This run uses the IHP SG13G2 PDK with a modified .lib file. The gates' delay, capacitance and power values were changed, so the results differ from those of the original IHP SG13G2. The other PDK files (.lef, .gds, wire RC) are unchanged.

File: src/rtl/ipl_copy_master.sv
// Wishbone B.4 pipelined master: each request reads one word from the IPL source
// region and writes it to the destination region, one transaction per bus cycle.
module ipl_copy_master #(
    parameter int                    ADDR_WIDTH     = 16,
    parameter int                    DATA_WIDTH     = 16,
    parameter logic [ADDR_WIDTH-1:0] IPL_READ_ADDR  = 16'hF000,
    parameter logic [ADDR_WIDTH-1:0] IPL_WRITE_ADDR = 16'h0000
) (
    input  logic                  clk_i,
    input  logic                  reset_i,
    input  logic                  dreq_i,
    output logic [ADDR_WIDTH-1:0] adr_o,
    output logic                  cyc_o,
    output logic                  stb_o,
    output logic                  we_o,
    output logic [DATA_WIDTH-1:0] dat_o,
    input  logic                  ack_i,
    input  logic [DATA_WIDTH-1:0] dat_i,
    output logic                  dack_o
);

    typedef enum logic [1:0] {IDLE, RD_WAIT, GAP, WR_WAIT} state_t;

    state_t                state_q, state_d;
    logic                  cyc_q, cyc_d, stb_q, stb_d, we_q, we_d, dack_q, dack_d;
    logic [ADDR_WIDTH-1:0] adr_q, adr_d, rd_cnt_q, rd_cnt_d, wr_cnt_q, wr_cnt_d;
    logic [DATA_WIDTH-1:0] dat_q, dat_d, latch_q, latch_d;

    always_ff @(posedge clk_i or negedge reset_i) begin
        if (!reset_i) begin
            state_q  <= IDLE;
            cyc_q    <= 1'b0;
            stb_q    <= 1'b0;
            we_q     <= 1'b0;
            dack_q   <= 1'b0;
            adr_q    <= '0;
            dat_q    <= '0;
            rd_cnt_q <= IPL_READ_ADDR;
            wr_cnt_q <= IPL_WRITE_ADDR;
            latch_q  <= '0;
        end else begin
            state_q  <= state_d;
            cyc_q    <= cyc_d;
            stb_q    <= stb_d;
            we_q     <= we_d;
            dack_q   <= dack_d;
            adr_q    <= adr_d;
            dat_q    <= dat_d;
            rd_cnt_q <= rd_cnt_d;
            wr_cnt_q <= wr_cnt_d;
            latch_q  <= latch_d;
        end
    end

    // Strobe, address and write data default low: each is held for a single clock.
    always_comb begin
        state_d  = state_q;
        cyc_d    = cyc_q;
        stb_d    = 1'b0;
        we_d     = we_q;
        dack_d   = 1'b0;
        adr_d    = '0;
        dat_d    = '0;
        rd_cnt_d = rd_cnt_q;
        wr_cnt_d = wr_cnt_q;
        latch_d  = latch_q;
        case (state_q)
            IDLE: begin
                cyc_d = 1'b0;
                we_d  = 1'b0;
                if (dreq_i) begin
                    state_d = RD_WAIT;
                    cyc_d   = 1'b1;
                    stb_d   = 1'b1;
                    adr_d   = rd_cnt_q;
                end
            end
            RD_WAIT: begin
                if (ack_i) begin
                    latch_d = dat_i;
                    cyc_d   = 1'b0;
                    state_d = GAP;
                end
            end
            GAP: begin
                state_d = WR_WAIT;
                cyc_d   = 1'b1;
                stb_d   = 1'b1;
                we_d    = 1'b1;
                adr_d   = wr_cnt_q;
                dat_d   = latch_q;
            end
            WR_WAIT: begin
                if (ack_i) begin
                    cyc_d    = 1'b0;
                    we_d     = 1'b0;
                    dack_d   = 1'b1;
                    rd_cnt_d = rd_cnt_q + 1'b1;
                    wr_cnt_d = wr_cnt_q + 1'b1;
                    state_d  = IDLE;
                end
            end
            default: begin
                state_d = IDLE;
                cyc_d   = 1'b0;
                we_d    = 1'b0;
            end
        endcase
    end

    assign adr_o  = adr_q;
    assign cyc_o  = cyc_q;
    assign stb_o  = stb_q;
    assign we_o   = we_q;
    assign dat_o  = dat_q;
    assign dack_o = dack_q;

endmodule

File: config.mk
export PLATFORM = ihp-sg13g2
export DESIGN_NAME = ipl_copy_master
export DESIGN_NICKNAME = d
export VERILOG_FILES = /design/src/rtl/ipl_copy_master.sv
export SDC_FILE = /design/constraint.sdc
export NUM_CORES = 1
export LEC_CHECK = 0
export ABC_AREA = 1
export BUFFER_PORTS_ARGS = -buffer_cell sg13g2_buf_2
export CORE_MARGIN = 30
export CORE_UTILIZATION = 35
export CTS_CLUSTER_DIAMETER = 40
export DETAILED_ROUTE_END_ITERATION = 7
export LIB_FILES = /design/modified/sg13g2_stdcell_typ_1p20V_25C.lib
export PLACE_DENSITY = 0.56
export SYNTH_ARGS = -nofsm -noshare
export SYNTH_HDL_FRONTEND = slang
export SYNTH_SLANG_ARGS = --single-unit
File: constraint.sdc
create_clock -name clk_i -period 1.81 [get_ports clk_i]
set_input_delay 0.362 -clock clk_i [delete_from_list [all_inputs] [get_ports clk_i]]
set_output_delay 0.362 -clock clk_i [all_outputs]
set_load 0.005 [all_outputs]
File: ihp-sg13g2_excerpts/config.mk
# From ihp-sg13g2/config.mk (excerpt)
# The design's config.mk overrides what is set with ?=.
export DONT_USE_CELLS += \
sg13g2_lgcp_1 \
sg13g2_sighold \
sg13g2_slgcp_1 \
sg13g2_dfrbp_2
export MIN_ROUTING_LAYER    ?= Metal2
export MAX_ROUTING_LAYER    ?= Metal5
File: ihp-sg13g2_excerpts/tech.lef
# From ihp-sg13g2/lef/sg13g2_tech.lef (excerpt)
LAYER Metal2
  TYPE ROUTING ;
  DIRECTION VERTICAL ;
  PITCH 0.48 ;
  WIDTH 0.20 ;
END Metal2
LAYER Metal3
  TYPE ROUTING ;
  DIRECTION HORIZONTAL ;
  PITCH 0.42 ;
  WIDTH 0.20 ;
END Metal3
LAYER Metal4
  TYPE ROUTING ;
  DIRECTION VERTICAL ;
  PITCH 0.48 ;
  WIDTH 0.20 ;
END Metal4
LAYER Metal5
  TYPE ROUTING ;
  DIRECTION HORIZONTAL ;
  PITCH 0.42 ;
  WIDTH 0.20 ;
END Metal5
# From ihp-sg13g2/lef/sg13g2_stdcell.lef (excerpt)
SITE CoreSite
  CLASS CORE ;
  SIZE 0.48 BY 3.78 ;
END CoreSite
File: ihp-sg13g2_excerpts/setRC.tcl
# From ihp-sg13g2/setRC.tcl (excerpt)
# Resistance in kohm and capacitance in pF, per um of wire. Final timing uses extracted values instead.
set_layer_rc -layer Metal2 -resistance 2.53519E-03 -capacitance 1.69121E-04
set_layer_rc -layer Metal3 -resistance 1.54329E-03 -capacitance 1.82832E-04
set_layer_rc -layer Metal4 -resistance 6.31424E-04 -capacitance 1.66454E-04
set_layer_rc -layer Metal5 -resistance 6.84051E-04 -capacitance 8.57431E-05
set_wire_rc -signal -resistance 2.07259E-03 -capacitance 1.73072E-04
set_wire_rc -clock -resistance 2.48603E-03 -capacitance 1.44812E-04
File: ihp-sg13g2_excerpts/modified/cells.lib
/* Modified .lib (not the original IHP SG13G2 values) */
/* An excerpt, not the whole library; the values are the modified ones that the flow read. Cells:
   for some kinds of gate, the type with the most total area after synthesis. It also covers part of
   the worst setup path after layout. Some of that path's arcs have their delay table, with only the
   index points near the path's slews and loads. Of an arc's conditions, only those that set its
   delay on the path are kept. Further tables are examples, with their first few index points only.
   Other cells, attributes and tables are omitted. */
/* /design/modified/sg13g2_stdcell_typ_1p20V_25C.lib (modified) */
library (sg13g2_stdcell_typ_1p20V_25C) {
  delay_model : table_lookup;
  capacitive_load_unit (1,pf);
  leakage_power_unit : "1pW";
  time_unit : "1ns";
  voltage_unit : "1V";
  nom_voltage : 1.2;
  power_lut_template (POWER_7x7ds1) {
    variable_1 : input_transition_time;
    variable_2 : total_output_net_capacitance;
  }
  lu_table_template (TIMING_DELAY_7x7ds1) {
    variable_1 : input_net_transition;
    variable_2 : total_output_net_capacitance;
  }
  power_lut_template (passive_POWER_7x1ds1) {
    variable_1 : input_transition_time;
  }
  cell (sg13g2_a21oi_1) {
    area : 9.072;
    cell_leakage_power : 81.2787;
    pin (Y) {
      direction : "output";
      function : "!((A1*A2)+B1)";
      max_capacitance : 0.3;
      timing () {
        related_pin : "A1";
        timing_sense : negative_unate;
        timing_type : combinational;
        cell_rise (TIMING_DELAY_7x7ds1) {
          index_1 ("0.0186, 0.0966");
          index_2 ("0.001, 0.0234, 0.039");
          values ( \
            "0.0661434, 0.251971, 0.378918", \
            "0.102433, 0.297738, 0.425283" \
          );
        }
      }
    }
    pin (A1) {
      direction : "input";
      capacitance : 0.00247141;
    }
    pin (A2) {
      direction : "input";
      capacitance : 0.00250058;
    }
    pin (B1) {
      direction : "input";
      capacitance : 0.0023602;
    }
  }
  cell (sg13g2_and2_1) {
    area : 9.072;
    cell_leakage_power : 118.345;
    pin (X) {
      direction : "output";
      function : "(A*B)";
      max_capacitance : 0.3;
      timing () {
        related_pin : "A";
        timing_sense : positive_unate;
        timing_type : combinational;
        cell_rise (TIMING_DELAY_7x7ds1) {
          index_1 ("0.0186, 0.0966");
          index_2 ("0.001, 0.0234");
          values ( \
            "0.0709383, 0.144538", \
            "0.105381, 0.180022" \
          );
        }
      }
    }
    pin (A) {
      direction : "input";
      capacitance : 0.00256799;
    }
    pin (B) {
      direction : "input";
      capacitance : 0.00256148;
    }
  }
  cell (sg13g2_buf_1) {
    area : 7.2576;
    cell_leakage_power : 101.492;
    pin (X) {
      direction : "output";
      function : "A";
      max_capacitance : 0.3;
      timing () {
        related_pin : "A";
        timing_sense : positive_unate;
        timing_type : combinational;
        cell_fall (TIMING_DELAY_7x7ds1) {
          index_1 ("0.0186, 0.0966, 0.174, 0.3294");
          index_2 ("0.001, 0.0234");
          values ( \
            "0.0569142, 0.116522", \
            "0.0923198, 0.153507", \
            "0.113855, 0.176541", \
            "0.143343, 0.210156" \
          );
        }
      }
    }
    pin (A) {
      direction : "input";
      capacitance : 0.00217285;
    }
  }
  cell (sg13g2_dfrbpq_1) {
    area : 48.9888;
    cell_leakage_power : 342.046;
    pin (Q) {
      direction : "output";
      function : "IQ";
      max_capacitance : 0.3;
      timing () {
        related_pin : "CLK";
        timing_sense : non_unate;
        timing_type : rising_edge;
        cell_rise (TIMING_DELAY_7x7ds1) {
          index_1 ("0.0186, 0.0966");
          index_2 ("0.001, 0.0234");
          values ( \
            "0.187574, 0.265867", \
            "0.23266, 0.311642" \
          );
        }
      }
    }
    pin (CLK) {
      direction : "input";
      capacitance : 0.00210496;
      internal_power () {
        rise_power (passive_POWER_7x1ds1) {
          index_1 ("0.0186, 0.0966, 0.174");
          values ( \
            "0.00784323, 0.00756895, 0.0075877" \
          );
        }
      }
    }
    pin (D) {
      direction : "input";
      capacitance : 0.00107891;
    }
    pin (RESET_B) {
      direction : "input";
      capacitance : 0.00386586;
    }
    ff (IQ,IQN) {
      clear : "RESET_B'";
      clocked_on : "CLK";
      next_state : "D";
    }
  }
  cell (sg13g2_inv_1) {
    area : 5.4432;
    cell_leakage_power : 69.9336;
    pin (Y) {
      direction : "output";
      function : "!(A)";
      max_capacitance : 0.3;
      timing () {
        related_pin : "A";
        timing_sense : negative_unate;
        timing_type : combinational;
        cell_rise (TIMING_DELAY_7x7ds1) {
          index_1 ("0.0186, 0.0966, 0.174");
          index_2 ("0.001, 0.0234, 0.039");
          values ( \
            "0.0238551, 0.0984804, 0.148639", \
            "0.0462067, 0.14776, 0.199917", \
            "0.0573728, 0.186795, 0.245035" \
          );
        }
      }
    }
    pin (A) {
      direction : "input";
      capacitance : 0.00252336;
    }
  }
  cell (sg13g2_mux2_1) {
    area : 18.144;
    cell_leakage_power : 204.461;
    pin (X) {
      direction : "output";
      function : "(!S*A0)+(S*A1)";
      max_capacitance : 0.3;
      timing () {
        related_pin : "A0";
        timing_sense : positive_unate;
        timing_type : combinational;
        cell_rise (TIMING_DELAY_7x7ds1) {
          index_1 ("0.0186, 0.0966, 0.174");
          index_2 ("0.001, 0.0234, 0.039");
          values ( \
            "0.117421, 0.222382, 0.288357", \
            "0.170204, 0.27566, 0.341778", \
            "0.206123, 0.312905, 0.379236" \
          );
        }
      }
    }
    pin (A0) {
      direction : "input";
      capacitance : 0.00239127;
    }
    pin (A1) {
      direction : "input";
      capacitance : 0.00248076;
    }
    pin (S) {
      direction : "input";
      capacitance : 0.00434327;
    }
  }
  cell (sg13g2_nand2_1) {
    area : 7.2576;
    cell_leakage_power : 66.6214;
    pin (Y) {
      direction : "output";
      function : "!(A*B)";
      max_capacitance : 0.3;
      internal_power () {
        related_pin : "B";
        rise_power (POWER_7x7ds1) {
          index_1 ("0.0186, 0.0966, 0.174");
          index_2 ("0.001, 0.0234, 0.039");
          values ( \
            "0.00122762, 0.00132047, 0.00130493", \
            "0.00113161, 0.0012348, 0.00123807", \
            "0.00120483, 0.00119599, 0.00121934" \
          );
        }
      }
    }
    pin (A) {
      direction : "input";
      capacitance : 0.00222217;
    }
    pin (B) {
      direction : "input";
      capacitance : 0.00229315;
    }
  }
  cell (sg13g2_nand4_1) {
    area : 10.8864;
    pin (Y) {
      direction : "output";
      function : "!(A*B*C*D)";
      max_capacitance : 0.3;
      timing () {
        related_pin : "A";
        timing_sense : negative_unate;
        timing_type : combinational;
        cell_fall (TIMING_DELAY_7x7ds1) {
          index_1 ("0.0966, 0.174");
          index_2 ("0.001, 0.0234, 0.039");
          values ( \
            "0.0907793, 0.293756, 0.427787", \
            "0.110856, 0.329992, 0.464866" \
          );
        }
      }
    }
    pin (A) {
      direction : "input";
      capacitance : 0.00221069;
    }
    pin (B) {
      direction : "input";
      capacitance : 0.00231796;
    }
    pin (C) {
      direction : "input";
      capacitance : 0.00233238;
    }
    pin (D) {
      direction : "input";
      capacitance : 0.00230949;
    }
  }
  cell (sg13g2_nor2_1) {
    area : 7.2576;
    cell_leakage_power : 67.168;
    pin (Y) {
      direction : "output";
      function : "!(A+B)";
      max_capacitance : 0.3;
    }
    pin (A) {
      direction : "input";
      capacitance : 0.00291905;
    }
    pin (B) {
      direction : "input";
      capacitance : 0.0028023;
    }
  }
  cell (sg13g2_nor2b_2) {
    area : 12.7008;
    pin (Y) {
      direction : "output";
      function : "!(A+!B_N)";
      max_capacitance : 0.6;
      timing () {
        related_pin : "A";
        timing_sense : negative_unate;
        timing_type : combinational;
        cell_rise (TIMING_DELAY_7x7ds1) {
          index_1 ("0.0966, 0.174, 0.3294");
          index_2 ("0.001, 0.0468, 0.078");
          values ( \
            "0.0651577, 0.256849, 0.371547", \
            "0.0783631, 0.299494, 0.415828", \
            "0.0967123, 0.372953, 0.501438" \
          );
        }
      }
    }
    pin (A) {
      direction : "input";
      capacitance : 0.00544478;
    }
    pin (B_N) {
      direction : "input";
      capacitance : 0.00257325;
    }
  }
  cell (sg13g2_o21ai_1) {
    area : 9.072;
    cell_leakage_power : 67.1192;
    pin (Y) {
      direction : "output";
      function : "!((A1+A2)*B1)";
      max_capacitance : 0.3;
      timing () {
        related_pin : "A1";
        timing_sense : negative_unate;
        timing_type : combinational;
        cell_rise (TIMING_DELAY_7x7ds1) {
          index_1 ("0.0186, 0.0966, 0.174");
          index_2 ("0.001, 0.0234, 0.039");
          values ( \
            "0.0962518, 0.322023, 0.476617", \
            "0.137302, 0.368686, 0.523688", \
            "0.163993, 0.408622, 0.564191" \
          );
        }
      }
    }
    pin (A1) {
      direction : "input";
      capacitance : 0.00276467;
    }
    pin (A2) {
      direction : "input";
      capacitance : 0.00273929;
    }
    pin (B1) {
      direction : "input";
      capacitance : 0.0026319;
    }
  }
  cell (sg13g2_xnor2_1) {
    area : 14.5152;
    cell_leakage_power : 146.075;
    pin (Y) {
      direction : "output";
      function : "!(A^B)";
      max_capacitance : 0.3;
      timing () {
        related_pin : "B";
        timing_sense : positive_unate;
        timing_type : combinational;
        when : "A";
        cell_fall (TIMING_DELAY_7x7ds1) {
          index_1 ("0.0186, 0.0966");
          index_2 ("0.001, 0.0234");
          values ( \
            "0.0971189, 0.220307", \
            "0.140343, 0.266788" \
          );
        }
      }
      internal_power () {
        related_pin : "B";
        rise_power (POWER_7x7ds1) {
          index_1 ("0.0186, 0.0966, 0.174");
          index_2 ("0.001, 0.0234, 0.039");
          values ( \
            "0.00644327, 0.0064165, 0.00627032", \
            "0.00617015, 0.00629785, 0.00626682", \
            "0.00617467, 0.00630914, 0.0062646" \
          );
        }
      }
    }
    pin (A) {
      direction : "input";
      capacitance : 0.00410391;
    }
    pin (B) {
      direction : "input";
      capacitance : 0.00371447;
    }
  }
}
# results with the modified .lib
* Cells and area after synthesis, for the excerpt's cell types
** Instances and area
- dfrbpq_1 :: count 86, area 4213.0 um^2
- nand2_1 :: count 51, area 370.1 um^2
- xnor2_1 :: count 23, area 333.8 um^2
- mux2_1 :: count 16, area 290.3 um^2
- inv_1 :: count 42, area 228.6 um^2
- o21ai_1 :: count 18, area 163.3 um^2
- nand4_1 :: count 14, area 152.4 um^2
- nor2_1 :: count 10, area 72.6 um^2
- buf_1 :: count 8, area 58.1 um^2
- nor2b_2 :: count 2, area 25.4 um^2
- a21oi_1 :: count 2, area 18.1 um^2
- and2_1 :: count 2, area 18.1 um^2
- other types (10) :: count 26, area 279.4 um^2
- all cells :: count 300, area 6223.4 um^2

* Worst setup path after layout, arc by arc
Extracted parasitics: loads include the wires, and delays are computed at the effective capacitance, not at the whole load.
** Start of the path
- Path kind :: flip-flop to flip-flop
- Launch clock arrival :: 0.3530 ns
** Arc by arc
- dfrbpq_1 :: timing arc CLK -> Q, edge in and out rise -> rise, input wire delay 0.0000 ns, slew at the input 0.0359 ns, fanout 5, load 0.0189 pF, arc delay 0.2603 ns
- nand3_1 :: timing arc C -> Y, edge in and out rise -> fall, input wire delay 0.0001 ns, slew at the input 0.1012 ns, fanout 3, load 0.0159 pF, arc delay 0.1936 ns
- nor3_2 :: timing arc B -> Y, edge in and out fall -> rise, input wire delay 0.0002 ns, slew at the input 0.1673 ns, fanout 3, load 0.0111 pF, arc delay 0.1917 ns
- nand4_1 :: timing arc B -> Y, edge in and out rise -> fall, input wire delay 0.0001 ns, slew at the input 0.1465 ns, fanout 2, load 0.0113 pF, arc delay 0.2149 ns
- nor2b_2 :: timing arc A -> Y, edge in and out fall -> rise, input wire delay 0.0001 ns, slew at the input 0.1777 ns, fanout 2, load 0.0088 pF, arc delay 0.1165 ns
- nand4_1 :: timing arc A -> Y, edge in and out rise -> fall, input wire delay 0.0001 ns, slew at the input 0.0974 ns, fanout 2, load 0.0132 pF, arc delay 0.2018 ns
- buf_1 :: timing arc A -> X, edge in and out fall -> fall, input wire delay 0.0002 ns, slew at the input 0.1961 ns, fanout 1, load 0.0042 pF, arc delay 0.1270 ns
- buf_1 :: timing arc A -> X, edge in and out fall -> fall, input wire delay 0.0001 ns, slew at the input 0.0316 ns, fanout 1, load 0.0048 pF, arc delay 0.0729 ns
- buf_1 :: timing arc A -> X, edge in and out fall -> fall, input wire delay 0.0000 ns, slew at the input 0.0268 ns, fanout 1, load 0.0056 pF, arc delay 0.0728 ns
- xnor2_1 :: timing arc B -> Y, edge in and out fall -> fall, input wire delay 0.0001 ns, slew at the input 0.0290 ns, fanout 1, load 0.0025 pF, arc delay 0.1111 ns
** At the end point
- Data arrival time :: 1.9166 ns
- Required time :: 2.0154 ns
- Path slack :: 0.0988 ns

# results with the modified .lib
==> summary.md <==
| Metric | Value |
|---|---|
| Status | `complete, but fails checks` |
| Failing checks | `max-fanout violations` |
| Final Skew | `approximately 5.1 ps` |
| DRC violations left | `0` |
| CTS Root Cell | `buf_4` |
| Hold-fix buffers at CTS | `0` |
| Pre-CTS WS | `~51 ps` |
| Flop2flop setup slack | `~100 ps` |
| Critical setup path kind | `reg -> reg` |
| Max transition margin | `87.1%` |
| Number of storage elements in the synthesis netlist | `between 80 and 90` |
| Starting utilization of the core area | `roughly 35%` |
| Layout Area Growth over Synthesis | `18.6%` |
| Detail-routed net length per standard cell | `about 25 microns` |
| Fraction of post-synthesis cell area in the top cell type by area | `between 60% and 70%` |
| Share of the yosys chip area belonging to registers | `between 60% and 70%` |
| Count of vias placed by the detailed router | `between 2k and 2.5k` |
| Synthesis Warnings | `1` |
| Synthesized area per cell | `around 21 sq um` |
| Type of the worst min-delay path | `in -> reg` |
| Achievable frequency | `roughly 0.58 GHz` |
| Layout Utilization | `a little over two fifths` |
| Die boundary height | `between 150 and 200 microns` |
| Cells taking the most area after synthesis | `dfrbpq_1 68%, nand2_1 5.9%, xnor2_1 5.4%, mux2_1 4.7%, inv_1 3.7%` |
| Initial antenna violation count | `0` |
| Net total in the final layout | `420` |
| Per-cell via count in the routed design | `between 5 and 6` |
| Max-cap viol count | `0` |
| Congestion Overflow GR | `0` |
| Slowest stage delay, CP | `between 200 and 300 ps` |
| Most numerous cell on the critical path | `buf_1` |
| Hold slack final | `~260 ps` |
| Iteration count of the initial detailed-routing pass | `4` |
| Leakage power total | `~580 nW` |
| Share of cells above drive strength 1 | `20.3%` |
| Required time reported for the critical path endpoint | `just over 2000 ps` |
| Kind of start point of the critical path | `flip-flop` |
| Post-route fraction of the period consumed by the critical path | `94.5%` |
| Distinct cell type count of the synthesized netlist | `22` |
| I/O Buffers | `55` |
| Final HPWL from detailed placement | `slightly below 8 mm` |
| Num ports | `56` |
| Synthesized Nets | `320` |
| H-tree lvl count | `4` |
| Crit path cell chain | `nand3_1, nor3_2, nand4_1, nor2b_2, nand4_1, buf_1, buf_1, buf_1, xnor2_1` |
| Total CTS buffers | `17` |
| Maximum number of pins on one net before global-route repair | `17` |
| Num rows | `35` |
| DR WL Metal4 | `between 80 and 90 microns` |
| Maximum fanout along the worst path | `5` |
| Die Area | `0.0374 sq mm` |
| Final worst-path setup slack | `around 99 ps` |
| Combined area of the multi-input logic cells | `between 0.0015 and 0.002 sq mm` |
| Cell taking the most area after synthesis | `dfrbpq_1` |
| Clk sink count | `between 80 and 90` |
| Type of element capturing the critical path | `flip-flop` |
| Reg2Reg Depth | `9` |
| Hold depth | `2` |
| Sequential cell area in the final layout | `around 0.0042 sq mm` |
| Initial drt markers | `between 90 and 100` |
| Netlist area before placement | `0.00622 sq mm` |
| Slew at the pin closest to its max-slew limit | `roughly 320 ps` |
| Diode insertion count for antenna repair | `0` |
| Filler instances | `~1.1k` |
| Die outline width | `between 150 and 200 microns` |
| CP max-delay cell | `dfrbpq_1` |
| Insertion delay to the later sink of the worst-skew pair | `between 300 and 400 ps` |
| Clk pin slew, worst setup/hold paths | `approximately 40 ps` |
| Metal3 Use GR | `a little over 6%` |
| Overall routing resource usage | `roughly 3.7%` |
| GRT Max-Usage Layer | `Metal2` |
| TritonCTS clock tree | `done` |
| Tap Count | `0` |
| Final Slew Violations | `0` |
| Final count of negative-setup-slack endpoints | `0` |
| Detailed-routing wirelength on Metal2 | `5.46 mm` |
| Clock Path Buffers | `2` |
| Signal arrival time at the worst endpoint | `around 1900 ps` |
| Pins over their fanout limit | `1` |
| Global-route wire length before repair | `about 15 mm` |
| ANT nets after route | `0` |
| Routability congestion estimate | `between 0.5 and 0.6` |
| Total Wirelength | `around 10 mm` |
| Core box area | `0.0176 sq mm` |
| Vias in the first global route | `~2.3k` |
| Count of endpoints failing hold in the final timing report | `0` |
| Global-route track usage on Metal4 | `0%` |
| Period minus WS final | `1710 ps` |
| Total Metal3 wirelength after detailed routing | `between 4 and 5 mm` |
| Mapped Cells | `300` |
| Peak VDD IR | `about 7.3 mV` |
| PwrDens | `566 mW/mm^2` |
| Global Route Metal2 Usage | `under 10%` |
[through the flow]
| stage | cell area (sq um) | std cells | setup TNS [ps] | power, W |
|---|---|---|---|---|
| final | 7380 | 408 | 0 | 0.00417 |
| after global routing | 7380 | 408 | -61.4 | 0.00444 |
| after CTS | 7320 | 400 | 0 | 0.00424 |
| after detailed placement | 6860 | 373 | 0 | 0.00334 |
| after global placement | 6860 | 373 | 0 | 0.00332 |
| after floorplan | 6220 | 300 | 0 | 0.00296 |
[area by class of cell]
cell class,instances,area share [%]
Timing Repair Buffer,89,10.2
Multi-Input combinational cell,163,23.3
Inverter,43,3.20
Clock buffer,27,6.29
Sequential cell,86,57.1
[logic make-up after synthesis]
kind of cell | synth area share [%]
AOI/OAI and AO/OA | 2.92
buffers and inverters | 4.72
xor gates and xnor gates | 6.30
and+or+nand+nor | 13.7
DFF | 67.7
muxes | 4.66
[per-layer routing]
layer | vias to the layer above | share of wire, %
Metal1 | 1228 | -
Metal2 | 986 | 54
Metal3 | 13 | 46
Metal4 | 0 | 0.86
Metal5 | - | 0
[worst paths after layout]
| path | end | start |
|---|---|---|
| worst max-delay path | wr_cnt_q[11] | wr_cnt_q[0] |
| worst min-delay path | latch_q[4] | dat_i[4] |
| worst max register to register | wr_cnt_q[11] | wr_cnt_q[0] |
| worst min register to register | dat_o[12] | latch_q[12] |
| max in group asynchronous | rd_cnt_q[8] | reset_i |
| min in group asynchronous | dat_o[2] | reset_i |
[synth_stat cells (all sizes together)]
library cell	instances
nor2b	7
nand4	14
xor2	4
and2	2
o21ai	18
xnor2	23
dfrbpq	86
mux2	16
nand3	7
a21oi	2
inv	43
nor3	3
nand2	52
nand2b	2
nand3b	1
buf	8
nor2	12
[worst max-delay path, delay by kind of cell, from the launching register on]
kind          cells  cell delay [ps]
buf+inv           3              270
flops             1              260
xor+xnor          1              110
simple gates      5              910
[power by group]
group,total (W),internal [W],switching [W]
clock,0.000879,0.000466,0.000413
combinational,0.000714,0.000318,0.000396
sequential,0.00258,0.00241,0.000171
[repair_timing]
item	in CTS	in global routing
gates resized for setup	0	0
setup buffers	0	8
setup endpoints to repair	0	4
[layout by cell type, fill, tap and decap left out]
cell      netlist  final
nand2_1        51     51
o21ai_1        18     18
dfrbpq_1       86     86
nand3b_1        1      1
nor2_2          2      2
nand2_2         1      1
nor2b_1         5      5
nor2b_2         2      2
nor2_1         10     10
buf_1           8     41
inv_2           1      1
xor2_1          4      4
mux2_1         16     16
nand3_1         7      7
buf_4           0      1
xnor2_1        23     23
and2_1          2      2
a21oi_1         2      2
nand2b_1        2      2
nand4_1        14     14
buf_8           0     16
nor3_2          2      2
buf_2           0     58
nor3_1          1      1
inv_1          42     42
[registers in the layout, indices dropped and copies added, names as in the netlist]
signal,cells
adr_o,16
dack_o,1
latch_q,16
wr_cnt_q,16
dat_o,16
we_o,1
rd_cnt_q,16
stb_o,1
state_q,2
cyc_o,1
(Power assumes the default switching activity.)
